==> src/rtl/pipelined_barrel_shifter_if.sv <==
// Operand/result handshake bundle for pipelined_barrel_shifter.
// The slave modport is the shifter side, the master modport is the producer/consumer side.
interface pipelined_barrel_shifter_if #(
  parameter int WIDTH = 25,
  parameter int SHW   = 5
);
  logic             in_valid;
  logic             in_ready;
  logic [WIDTH-1:0] in_data;
  logic [SHW-1:0]   in_shamt;
  logic [1:0]       in_mode;
  logic             out_valid;
  logic             out_ready;
  logic [WIDTH-1:0] out_data;
  logic [SHW-1:0]   out_shamt;
  logic             out_zero;
  logic             out_sticky;

  modport slave (
    input  in_valid, in_data, in_shamt, in_mode, out_ready,
    output in_ready, out_valid, out_data, out_shamt, out_zero, out_sticky
  );

  modport master (
    output in_valid, in_data, in_shamt, in_mode, out_ready,
    input  in_ready, out_valid, out_data, out_shamt, out_zero, out_sticky
  );
endinterface

==> src/rtl/pipelined_barrel_shifter.sv <==
// Barrel shifter (SLL/SRL/SRA/NORM), one shift-amount bit per register stage, MSB bit first.
// Latency SHW cycles, 1 op/cycle; stalled stages hold, in_ready drops only when every stage is full.
// Define SHIFT_STICKY_EN to carry the OR of bits discarded by right shifts to out_sticky.
module pipelined_barrel_shifter #(
  parameter int WIDTH = 25,
  parameter int SHW   = 5
) (
  input logic                       clk,
  input logic                       rst,
  pipelined_barrel_shifter_if.slave sh
);
  localparam logic [1:0] MODE_SRL  = 2'b01;
  localparam logic [1:0] MODE_SRA  = 2'b10;
  localparam logic [1:0] MODE_NORM = 2'b11;

  typedef struct packed {
    logic [WIDTH-1:0] data;
    logic [SHW-1:0]   shamt;
    logic [1:0]       mode;
    logic             sticky;
  } stage_t;

  stage_t         st  [SHW];
  stage_t         nxt [SHW];
  stage_t         head;
  logic [SHW-1:0] vld;
  logic [SHW-1:0] src_vld;
  logic [SHW-1:0] load;
  logic [SHW-1:0] lzc;
  logic           zero_q;

  // NORM reuses the left-shift path with the leading-zero count; a zero operand keeps lzc=0.
  always_comb begin
    lzc = '0;
    for (int i = 0; i < WIDTH; i++)
      if (sh.in_data[i]) lzc = SHW'(WIDTH - 1 - i);
    head.data   = sh.in_data;
    head.shamt  = (sh.in_mode == MODE_NORM) ? lzc : sh.in_shamt;
    head.mode   = sh.in_mode;
    head.sticky = 1'b0;
  end

  always_comb begin
    stage_t cur;
    logic   cur_vld;
    cur     = head;
    cur_vld = sh.in_valid;
    for (int k = 0; k < SHW; k++) begin
      nxt[k]     = cur;
      src_vld[k] = cur_vld;
      if (cur.shamt[SHW-1-k]) begin
        case (cur.mode)
          MODE_SRL: nxt[k].data = cur.data >> (1 << (SHW - 1 - k));
          MODE_SRA: nxt[k].data = $unsigned($signed(cur.data) >>> (1 << (SHW - 1 - k)));
          default:  nxt[k].data = cur.data << (1 << (SHW - 1 - k));
        endcase
`ifdef SHIFT_STICKY_EN
        if (cur.mode == MODE_SRL || cur.mode == MODE_SRA)
          nxt[k].sticky = cur.sticky | (|(cur.data & ~({WIDTH{1'b1}} << (1 << (SHW - 1 - k)))));
`endif
      end
      cur     = st[k];
      cur_vld = vld[k];
    end
  end

  // A stage may load when empty or when its successor is loading this cycle.
  always_comb begin
    logic down;
    down = sh.out_ready;
    for (int k = SHW - 1; k >= 0; k--) begin
      load[k] = !vld[k] || down;
      down    = load[k];
    end
  end

  always_ff @(posedge clk) begin
    if (rst) begin
      vld    <= '0;
      zero_q <= 1'b0;
      for (int k = 0; k < SHW; k++) st[k] <= '0;
    end else begin
      for (int k = 0; k < SHW; k++) begin
        if (load[k]) begin
          vld[k] <= src_vld[k];
          if (src_vld[k]) st[k] <= nxt[k];
        end
      end
      if (load[SHW-1] && src_vld[SHW-1]) zero_q <= (nxt[SHW-1].data == '0);
    end
  end

  assign sh.in_ready  = !rst && load[0];
  assign sh.out_valid = vld[SHW-1];
  assign sh.out_data  = st[SHW-1].data;
  assign sh.out_shamt = st[SHW-1].shamt;
  assign sh.out_zero  = zero_q;
`ifdef SHIFT_STICKY_EN
  assign sh.out_sticky = st[SHW-1].sticky;
`else
  assign sh.out_sticky = 1'b0;
`endif
endmodule

==> src/flat_wrapper.sv <==
// flat-port wrapper written by rule: the top's interface ports become plain ports
module pipelined_barrel_shifter_flat 
#(
  parameter int WIDTH = 25,
  parameter int SHW   = 5
)
  (clk, rst, sh_in_valid, sh_in_data, sh_in_shamt, sh_in_mode, sh_out_ready, sh_in_ready, sh_out_valid, sh_out_data, sh_out_shamt, sh_out_zero, sh_out_sticky);
  pipelined_barrel_shifter_if #(.WIDTH(WIDTH), .SHW(SHW)) sh_i ();
  input logic clk;
  input logic rst;
  input wire logic [$bits(sh_i.in_valid)-1:0] sh_in_valid;
  input wire logic [$bits(sh_i.in_data)-1:0] sh_in_data;
  input wire logic [$bits(sh_i.in_shamt)-1:0] sh_in_shamt;
  input wire logic [$bits(sh_i.in_mode)-1:0] sh_in_mode;
  input wire logic [$bits(sh_i.out_ready)-1:0] sh_out_ready;
  output wire logic [$bits(sh_i.in_ready)-1:0] sh_in_ready;
  output wire logic [$bits(sh_i.out_valid)-1:0] sh_out_valid;
  output wire logic [$bits(sh_i.out_data)-1:0] sh_out_data;
  output wire logic [$bits(sh_i.out_shamt)-1:0] sh_out_shamt;
  output wire logic [$bits(sh_i.out_zero)-1:0] sh_out_zero;
  output wire logic [$bits(sh_i.out_sticky)-1:0] sh_out_sticky;
  assign sh_i.in_valid = sh_in_valid;
  assign sh_i.in_data = sh_in_data;
  assign sh_i.in_shamt = sh_in_shamt;
  assign sh_i.in_mode = sh_in_mode;
  assign sh_i.out_ready = sh_out_ready;
  assign sh_in_ready = sh_i.in_ready;
  assign sh_out_valid = sh_i.out_valid;
  assign sh_out_data = sh_i.out_data;
  assign sh_out_shamt = sh_i.out_shamt;
  assign sh_out_zero = sh_i.out_zero;
  assign sh_out_sticky = sh_i.out_sticky;
  pipelined_barrel_shifter #(.WIDTH(WIDTH), .SHW(SHW)) u_core (.clk(clk), .rst(rst), .sh(sh_i));
endmodule
==> config.mk <==
export PLATFORM = ihp-sg13g2
export DESIGN_NAME = pipelined_barrel_shifter_flat
export DESIGN_NICKNAME = d
export VERILOG_FILES = /design/src/rtl/pipelined_barrel_shifter_if.sv /design/src/rtl/pipelined_barrel_shifter.sv /design/src/flat_wrapper.sv
export SDC_FILE = /design/constraint.sdc
export NUM_CORES = 1
export LEC_CHECK = 0
export BUFFER_PORTS_ARGS = -buffer_cell sg13g2_buf_2
export CORE_ASPECT_RATIO = 1.4
export CORE_UTILIZATION = 50
export CTS_CLUSTER_DIAMETER = 200
export DETAILED_ROUTE_END_ITERATION = 7
export PLACE_DENSITY_LB_ADDON = 0.2
export SYNTH_ARGS = -nofsm -noshare
export SYNTH_HDL_FRONTEND = slang
export SYNTH_SLANG_ARGS = --single-unit
==> constraint.sdc <==
create_clock -name clk -period 1.8 [get_ports clk]
set_input_delay 0 -clock clk [delete_from_list [all_inputs] [get_ports clk]]
set_output_delay 0 -clock clk [all_outputs]
set_load 0.01 [all_outputs]
==> results of run 1 <==
## stage by stage
step	cell area [µm²]	worst slack [ns]	hold WS [ns]	util, %	total power (W)
after floorplan	18600	0.473	0.0935	-	0.00543
after global placement	19000	0.314	0.203	55.0	0.00557
after detailed placement	19000	0.266	0.202	55.0	0.00558
after CTS	21300	0.0320	0.153	61.6	0.00947
after global routing	21300	0.00131	0.169	61.7	0.00972
final	21300	0.109	0.169	61.7	0.00943
## critical path: cells and delay by family
family / cells / cell delay (ns)
AND/OR/NAND/NOR: 5 / 0.73
AO/OA/AOI/OAI: 1 / 0.11
buffers and inverters: 5 / 1.09
## kinds of logic (layout without fill, tap and decap cells)
logic type / Yosys count / in the layout / share of synthesized area, %
flip-flops: 164 / 164 / 46.1
XOR/XNOR: 6 / 6 / 0.499
AO/OA/AOI/OAI: 325 / 325 / 18.0
buffers and inverters: 227 / 376 / 9.30
multiplexers: 26 / 26 / 2.70
AND/OR/NAND/NOR: 485 / 485 / 23.4
other: 2 / 165 / 0.0832
## cells in the mapped netlist (3+ instances only)
cell      number  area (µm²)
a21oi_1      189        1710
dfrbpq_1     164        8030
nor2_1       134         973
nand2_1      125         907
buf_1        123         893
a22oi_1       86         933
inv_1         78         425
nand3_1       52         472
nor2b_1       46         417
o21ai_1       43         390
nor3_1        31         281
nand2b_1      29         263
mux2_1        26         472
and2_1        19         172
buf_2         17         154
nand4_1       11         120
nor4_1        10         109
nand3b_1       7        88.9
or2_1          6        54.4
buf_4          5        72.6
a21o_1         4        50.8
xnor2_1        4        58.1
buf_8          3        70.8
nor4_2         3        65.3
or4_1          3        43.5
## worst min-delay path by stage
stage | endpoint | start | cells past startpoint
floorplan | u_core.st[0][12]$_SDFFCE_PN0P_ | sh_in_data[20] | 2
CTS | u_core.st[0][6]$_SDFFCE_PN0P_ | sh_in_data[7] | 6
global placement | u_core.st[0][15]$_SDFFCE_PN0P_ | sh_in_data[23] | 3
finish | u_core.st[0][6]$_SDFFCE_PN0P_ | sh_in_data[7] | 6
detailed placement | u_core.st[0][15]$_SDFFCE_PN0P_ | sh_in_data[23] | 3
global route | u_core.st[0][6]$_SDFFCE_PN0P_ | sh_in_data[7] | 6
## routing by layer
metal | GRT usage, % | share of wire, %
Metal5 | 0 | 0
Metal4 | 0.682 | 8.5
Metal3 | 11.4 | 34
Metal2 | 27.8 | 57
## power by group through the flow
stage	sequential, W	clock (W)	combinational (W)
4_1_cts	0.00510	0.00386	0.000500
3_5_place_dp	0.00514	0	0.000437
6_report	0.00510	0.00382	0.000515
5_1_grt	0.00511	0.00404	0.000578
3_3_place_gp	0.00514	0	0.000431
2_1_floorplan	0.00511	0	0.000318
## final cells by class
| class | count | area [µm²] | area share (%) |
|---|---|---|---|
| flip-flops and latches | 164 | 8040 | 37.7 |
| multi-input cells | 842 | 7790 | 36.5 |
| repair buffers | 244 | 2330 | 10.9 |
| clock buffers | 49 | 1500 | 7.06 |
| tie cells | 165 | 1200 | 5.62 |
| inverters | 79 | 432 | 2.03 |
| clock inverters | 4 | 21.8 | 0.102 |
## state kept, by name (all words and copies together) (netlist names)
name,count
u_core.st,158
u_core.sh.out_zero,1
u_core.vld,5
## repair_timing
| item | 4_1_cts | 5_1_grt |
|---|---|---|
| setup buffers | 0 | 4 |
| resized for setup | 0 | 3 |
| endpoints found under the setup margin | 0 | 7 |
| hold buffers | 46 | 0 |
| endpoints found under the hold margin | 41 | 0 |
==> results.json, run 1 <==
{
  "first_pass_iters": 5,
  "antenna_found_initial": 0,
  "violations": "fanout limit",
  "drv_fanout": 1,
  "crit_path_end_kind": "flip-flop",
  "wirelength_um": 34800,
  "status": "complete, but fails checks",
  "grt_pass1_vias": 8404,
  "die_w_um": 193,
  "coreArea_um2": 34500,
  "port_buffers": 68,
  "placed_cells": 1445,
  "grt_max_degree": 17,
  "htree_levels": 5,
  "io_pins": 70,
  "maxSlewViolCount": 0,
  "final_hold_viol_count": 0,
  "p_int_w": 0.00789,
  "grt.overflow.total": 0,
  "cts_num_sinks": 164,
  "routabilityCongestion": 0.530,
  "path_class": "primary input to flip-flop",
  "p_clk_share_pct": 40.4,
  "skew_ns": 0.00818,
  "vias_per_cell": 5.86,
  "worst_pin_slew_ns": 0.403,
  "dp_hpwl_um": 27200,
  "critPathArrivalTime_ns": 1.94,
  "switching_power_w": 0.00154,
  "setup_viol": 0,
  "numCtsBuffers": 49,
  "critPathLaunchType": "primary input",
  "drc_errors": 0,
  "drive_gt1_share_pct": 9.05,
  "synth-seq-cells": 164,
  "path_cells": "dlygate4sd3_1 -> buf_2 -> or3_1 -> nor4_2 -> nand3_1 -> a21oi_2 -> buf_1 -> buf_1 -> nand2_1 -> nand2_1 -> dlygate4sd3_1",
  "taps": 0,
  "diodes": 0,
  "ant_nets": 0,
  "cts-root-buf": "buf_8",
  "via_count": 9063,
  "die_h_um": 256,
  "cts_buffer_depth": 3,
  "seq_area_frac_synth_pct": 46.1,
  "endpoint": "u_core.st[0][12]$_SDFFCE_PN0P_",
  "cp_slowest_cell": "dlygate4sd3_1",
  "nFillCells": 1860,
  "required_ns": 2.05,
  "wl_metal2_um": 19900,
  "r2r_start": "u_core.vld[4]$_SDFFE_PP0P_",
  "synthCells": 1235,
  "cts_tree": "done",
  "worst-r2r-setup-slack_ns": 0.13,
  "p_seq_share_pct": 54.1,
  "hp-class": "primary input to flip-flop",
  "area_delta_synth_final_pct": 22.2,
  "switching_share_pct": 16.3,
  "leakage_nw": 938,
  "finalCritPeriodShare_pct": 94.0,
  "final_common_cell": "a21oi_1",
  "fp.dieArea_um2": 49400,
  "r2r-end": "u_core.st[0][12]$_SDFFCE_PN0P_",
  "pwr-share-comb_pct": 5.5,
  "syn_area_per_cell_um2": 14.1,
  "reg2reg_depth": 9,
  "stdcell_count": 1547,
  "first_iter_violations": 734,
  "clk_pin_slew_worst_paths_ns": 0.03,
  "clock_latency_ns": 0.37,
  "yosysWarnings": 1,
  "slew_headroom_pct": 83.9,
  "initial_core_util_pct": 50.5,
  "cap_violations": 0,
  "grt_usage_pct": 9.56,
  "dominantRegCellSynth": "dfrbpq_1",
  "tns_ns": 0,
  "vdd_ir_drop_max_v": 0.0109,
  "ys_types": 38,
  "startpoint": "sh_in_data[22]",
  "fp-row-count": 58,
  "grt_pass1_wl_um": 55400,
  "power_density_nw_per_um2": 443,
  "min_period_ns": 1.69,
  "fmax_mhz": 591,
  "crit_fanout": 8,
  "post_drt_wl_per_cell_um": 22.5,
  "final_cell_mix": "a21oi_1 (189), tiehi (164), dfrbpq_1 (162)",
  "fin_nets": 1581,
  "cp_slowest_stage_delay_ns": 0.37,
  "syn_area_um2": 17400,
  "metal3_length_um": 11900,
  "grt_setup_unrepaired": "false",
  "wl_metal4_um": 2960
}
Power figures use the tool's default switching activity.
==> inputs of run 2 (changes only) <==
--- a/config.mk
+++ b/config.mk
@@ -10,7 +10,7 @@
 export CORE_UTILIZATION = 50
 export CTS_CLUSTER_DIAMETER = 200
 export DETAILED_ROUTE_END_ITERATION = 7
-export PLACE_DENSITY_LB_ADDON = 0.2
+export PLACE_DENSITY_LB_ADDON = 0.08
 export SYNTH_ARGS = -nofsm -noshare
 export SYNTH_HDL_FRONTEND = slang
 export SYNTH_SLANG_ARGS = --single-unit
==> run 2 against run 1 <==
The flow still finishes with violations (fanout limit). Sequential share of layout area is 0.13 points lower. Via count decreased by 0.22%. Wire length up 0.68%. Hold slack gained 0.016 ns. Clock-buffer cell count did not move. Clock skew is 0.0036 ns lower. Maximum frequency is 0.74% lower. Global-route usage about the same. Setup slack got worse by 0.013 ns. Total power about the same. Die area stayed put. Largest cell class unchanged. Largest power group unchanged.
==> results.json, run 2 (synthesized netlist as in run 1, its figures left out) <==
{
  "status": "complete, but fails checks",
  "violations": "fanout limit",
  "fin_area_um2": 21400,
  "first_pass_iters": 4,
  "path_class": "primary input to flip-flop",
  "grt_pass1_wl_um": 55000,
  "finalCritPeriodShare_pct": 94.7,
  "drive_gt1_share_pct": 8.94,
  "vdd_ir_drop_max_v": 0.0325,
  "cap_violations": 0,
  "crit_path_end_kind": "flip-flop",
  "final_hold_viol_count": 0,
  "cts_tree": "done",
  "cts_buffer_depth": 3,
  "hp-class": "primary input to flip-flop",
  "tns_ns": 0,
  "leakage_nw": 937,
  "crit_fanout": 6,
  "wirelength_um": 35000,
  "htree_levels": 5,
  "grt_usage_pct": 9.59,
  "grt.overflow.total": 0,
  "final_cell_mix": "a21oi_1 (189), dfrbpq_1 (164), tiehi (164)",
  "regMostFlops": "u_core.st",
  "required_ns": 2.05,
  "fp-row-count": 58,
  "slew_headroom_pct": 84.7,
  "via_count": 9043,
  "critPathArrivalTime_ns": 1.96,
  "clock_latency_ns": 0.37,
  "antenna_found_initial": 0,
  "ff_latch_area_um2": 8030,
  "fin_nets": 1588,
  "coreArea_um2": 34500,
  "reg2reg_depth": 9,
  "cp_top_family": "buffers and inverters",
  "cts-root-buf": "buf_8",
  "multi_input_area_um2": 7790,
  "fin_util_pct": 61.9,
  "startpoint": "sh_in_data[18]",
  "min_period_ns": 1.70,
  "critPathBufInv": 4,
  "path_depth": 10,
  "grt_max_degree": 17,
  "die_h_um": 256,
  "first_iter_violations": 622,
  "grt_setup_unrepaired": "false",
  "holdPathStages": 3,
  "path_cells": "dlygate4sd3_1 -> buf_2 -> or4_1 -> nor4_2 -> nand3_1 -> a21oi_2 -> nand2_1 -> dlygate4sd3_1 -> nand2_1 -> dlygate4sd3_1",
  "r2r_start": "u_core.vld[1]$_SDFFE_PP0P_",
  "worst_pin_slew_ns": 0.383,
  "fmax_mhz": 587,
  "vias_per_cell": 5.82,
  "final.setup.worst_slack_ns": 0.0961,
  "initial_core_util_pct": 50.5,
  "fp.dieArea_um2": 49400,
  "power_density_nw_per_um2": 441,
  "numCtsBuffers": 49,
  "hp-start": "rst",
  "drc_errors": 0,
  "nFillCells": 1846,
  "grt_pass1_vias": 8347,
  "diodes": 0,
  "post-place-ws_ns": 0.240,
  "worst_path_most_repeated_cell": "dlygate4sd3_1",
  "io_pins": 70,
  "skew_ns": 0.00456,
  "die_w_um": 193,
  "drv_fanout": 1,
  "worst-r2r-setup-slack_ns": 0.11,
  "final_common_cell": "a21oi_1",
  "cp_slowest_stage_delay_ns": 0.38,
  "routabilityCongestion": 0.519,
  "port_buffers": 68,
  "place_area_um2": 19000,
  "critPathLaunchType": "primary input",
  "cp_slowest_cell": "dlygate4sd3_1",
  "largest_reg_flops": 158,
  "cts_num_sinks": 164,
  "maxSlewViolCount": 0,
  "clk_pin_slew_worst_paths_ns": 0.03,
  "post_drt_wl_per_cell_um": 22.5,
  "dp_hpwl_um": 27300,
  "area_delta_synth_final_pct": 22.5,
  "setup_viol": 0,
  "taps": 0,
  "ant_nets": 0
}
==> run 2: changes by cell type in the layout (fill, tap and decap cells not counted), sizes merged <==
cell,before,now
buf,248,254
dlygate4sd3,45,46
==> run 2: routing by layer <==
| layer | routed length [µm] | GRT usage [%] | vias to the layer above |
|---|---|---|---|
| Metal5 | 0 | 0 | - |
| Metal4 | 2990 | 0.859 | 0 |
| Metal3 | 11900 | 11.7 | 337 |
| Metal2 | 20100 | 27.5 | 3953 |
| Metal1 | - | - | 4753 |
==> run 2: cell type report <==
class,instances,share of cell area (%)
Tie cell,165,5.60
Multi-Input combinational cell,842,36.4
Clock inverter,4,0.102
Timing Repair Buffer,251,11.2
Inverter,79,2.02
Sequential cell,164,37.6
Clock buffer,49,7.04
==> run 2: path summary, 6_finish.rpt <==
check	end
max	u_core.st[0][15]$_SDFFCE_PN0P_
min	u_core.vld[2]$_SDFFE_PP0P_
max reg2reg	u_core.st[0][15]$_SDFFCE_PN0P_
min reg2reg	u_core.st[0][7]$_SDFFCE_PN0P_
==> run 2: metrics by stage <==
step / total power (W) / hold slack, ns / instances
6_report: 0.00943 / 0.185 / 1554
5_1_grt: 0.00972 / 0.177 / 1554
4_1_cts: 0.00947 / 0.176 / 1546
3_5_place_dp: 0.00559 / 0.191 / 1447
3_3_place_gp: 0.00558 / 0.189 / 1447
2_1_floorplan: 0.00543 / 0.0935 / 1398
==> run 2: worst min-delay path, cell delays in order <==
cell and delay (ns):
dlygate4sd3_1 0.34, buf_2 0.12, a21oi_1 0.05
==> run 2: repair_timing <==
action | 4_1_cts | 5_1_grt
setup buffers | 0 | 8
resized for setup | 0 | 1
endpoints found under the setup margin | 0 | 6
hold buffers | 46 | 0
hold endpoints to repair | 37 | 0
==> run 2: where the power goes <==
part	internal (W)	switching, W
clock network	0.00264	0.00117
registers	0.00504	0.0000633
logic	0.000212	0.000303
==> inputs of run 3 (changes only) <==
==> constraint.sdc (replaced) <==
create_clock -name clk -period 1.8 [get_ports clk]
set_input_delay 0.45 -clock clk [delete_from_list [all_inputs] [get_ports clk]]
set_output_delay 0.45 -clock clk [all_outputs]
set_load 0.01 [all_outputs]
==> run 3 against run 2 <==
The flow still finishes with violations (fanout limit). Sequential cell count unchanged. Total power down 0.35%. Largest power group unchanged. Global-route usage down 0.23 points. Combinational power down 9.5%. Register-to-register slack better by 0.22 ns. Sequential power about the same. Hold slack better by 0.079 ns. Highest routed layer unchanged. Critical path type is now flip-flop to output pin. Largest cell class unchanged. Final area down 2.9%.
==> results.json, run 3 (synthesized netlist as in run 1, its figures left out) <==
{
  "regMostFlops": "u_core.st",
  "fp-row-count": 58,
  "taps": 0,
  "final_common_cell": "a21oi_1",
  "first_iter_violations": 587,
  "reg2reg_depth": 7,
  "skew_ns": 0.00780,
  "path_cells": "nand3b_1 -> or4_1 -> and2_1 -> buf_2",
  "vias_per_cell": 5.75,
  "numCtsBuffers": 49,
  "slew_headroom_pct": 85.2,
  "cap_violations": 0,
  "diodes": 0,
  "grt_max_degree": 17,
  "htree_levels": 5,
  "min_period_ns": 1.65,
  "clk_pin_slew_worst_paths_ns": 0.03,
  "routabilityCongestion": 0.523,
  "final.setup.worst_slack_ns": 0.155,
  "status": "complete, but fails checks",
  "drc_errors": 0,
  "required_ns": 1.35,
  "final_cell_mix": "a21oi_1 (189), dfrbpq_1 (164), tiehi (164)",
  "largest_reg_flops": 158,
  "hp-start": "rst",
  "fp.dieArea_um2": 49400,
  "port_buffers": 68,
  "grt.overflow.total": 0,
  "io_pins": 70,
  "ff_latch_area_um2": 8030,
  "fmax_mhz": 608,
  "cp_slowest_cell": "or4_1",
  "multi_input_area_um2": 7780,
  "maxSlewViolCount": 0,
  "cts-root-buf": "buf_8",
  "critPathArrivalTime_ns": 1.20,
  "crit_path_end_kind": "output pin",
  "die_h_um": 256,
  "via_count": 8677,
  "path_class": "flip-flop to output pin",
  "critPathLaunchType": "flip-flop",
  "cp_slowest_stage_delay_ns": 0.27,
  "endpoint": "sh_in_ready",
  "post_drt_wl_per_cell_um": 22.9,
  "cts_resized": 0,
  "crit_fanout": 5,
  "leakage_nw": 962,
  "place_area_um2": 19200,
  "area_delta_synth_final_pct": 18.9,
  "grt_pass1_wl_um": 53400,
  "grt_pass1_vias": 8053,
  "r2r_start": "u_core.st[0][100]$_SDFFCE_PN0P_",
  "worst-r2r-setup-slack_ns": 0.33,
  "r2r-end": "u_core.sh.out_zero$_SDFFE_PP0P_",
  "post-cts-setup-buffers": 0,
  "setup_viol": 0,
  "tns_ns": 0,
  "drive_gt1_share_pct": 10.2,
  "drv_fanout": 1,
  "hold_slack_ns": 0.263,
  "antenna_found_initial": 0,
  "ant_nets": 0,
  "grt_usage_pct": 9.36,
  "final_hold_viol_count": 0,
  "clock_latency_ns": 0.37,
  "cts_num_sinks": 164,
  "cts_buffer_depth": 3,
  "initial_core_util_pct": 50.5,
  "post-place-ws_ns": 0.103,
  "startpoint": "u_core.vld[4]$_SDFFE_PP0P_",
  "wirelength_um": 34500,
  "worst_pin_slew_ns": 0.371,
  "coreArea_um2": 34500,
  "cts_tree": "done",
  "hold_buffers": 0,
  "dp_hpwl_um": 27700,
  "fin_nets": 1544,
  "finalCritPeriodShare_pct": 91.4,
  "nFillCells": 1908,
  "die_w_um": 193,
  "first_pass_iters": 5,
  "fin_area_um2": 20800,
  "hp-class": "primary input to flip-flop",
  "power_density_nw_per_um2": 453,
  "violations": "fanout limit",
  "grt_setup_unrepaired": "false",
  "vdd_ir_drop_max_v": 0.00714
}
run 3: changes by cell type in the layout (fill, tap and decap cells not counted):
cell / previous run / this run
buf_8: 34 / 39
buf_4: 1 / 5
buf_2: 76 / 83
nor4_2: 4 / 3
dlygate4sd3_1: 46 / 0
buf_1: 127 / 113
nor4_1: 9 / 10
run 3: metal layers:
metal	global-route usage (%)	wire, µm	share of wire [%]	vias up
Metal2	26.8	20100	58	3716
Metal3	11.5	11900	34	305
Metal5	0	0	0	-
Metal4	0.726	2590	7.5	0
Metal1	-	-	-	4656
run 3: how the worst min path moves through the flow:
stage / to / cells after the start
floorplan: u_core.st[0][5]$_SDFFCE_PN0P_ / 2
finish: u_core.vld[2]$_SDFFE_PP0P_ / 2
global placement: u_core.st[0][5]$_SDFFCE_PN0P_ / 2
CTS: u_core.vld[2]$_SDFFE_PP0P_ / 2
global route: u_core.vld[2]$_SDFFE_PP0P_ / 2
detailed placement: u_core.st[0][7]$_SDFFCE_PN0P_ / 2
run 3: power breakdown:
part	total, W	switching [W]	internal, W
sequential	0.00511	0.0000640	0.00504
clock	0.00382	0.00118	0.00264
combinational	0.000466	0.000297	0.000169
total	0.00939	0.00154	0.00785
run 3: layout make-up:
class | count | share of cell area [%]
flip-flops and latches | 164 | 38.7
multi-input cells | 842 | 37.5
repair buffers | 207 | 8.61
clock buffers | 49 | 7.25
tie cells | 165 | 5.77
inverters | 79 | 2.08
clock inverters | 4 | 0.105
run 3: worst max-delay path: cells and delay by family, from the launching register on:
| family | cells | cell delay, ns |
|---|---|---|
| and+or+nand+nor | 3 | 0.54 |
| buffers and inverters | 1 | 0.09 |
| DFF | 1 | 0.20 |
run 3: through the flow:
step / instances / total power (W) / util (%)
detailed placement: 1457 / 0.00561 / 55.7
floorplan: 1398 / 0.00543 / -
finish: 1510 / 0.00939 / 60.1
CTS: 1510 / 0.00944 / 60.1
global placement: 1457 / 0.00560 / 55.7
global route: 1510 / 0.00967 / 60.1
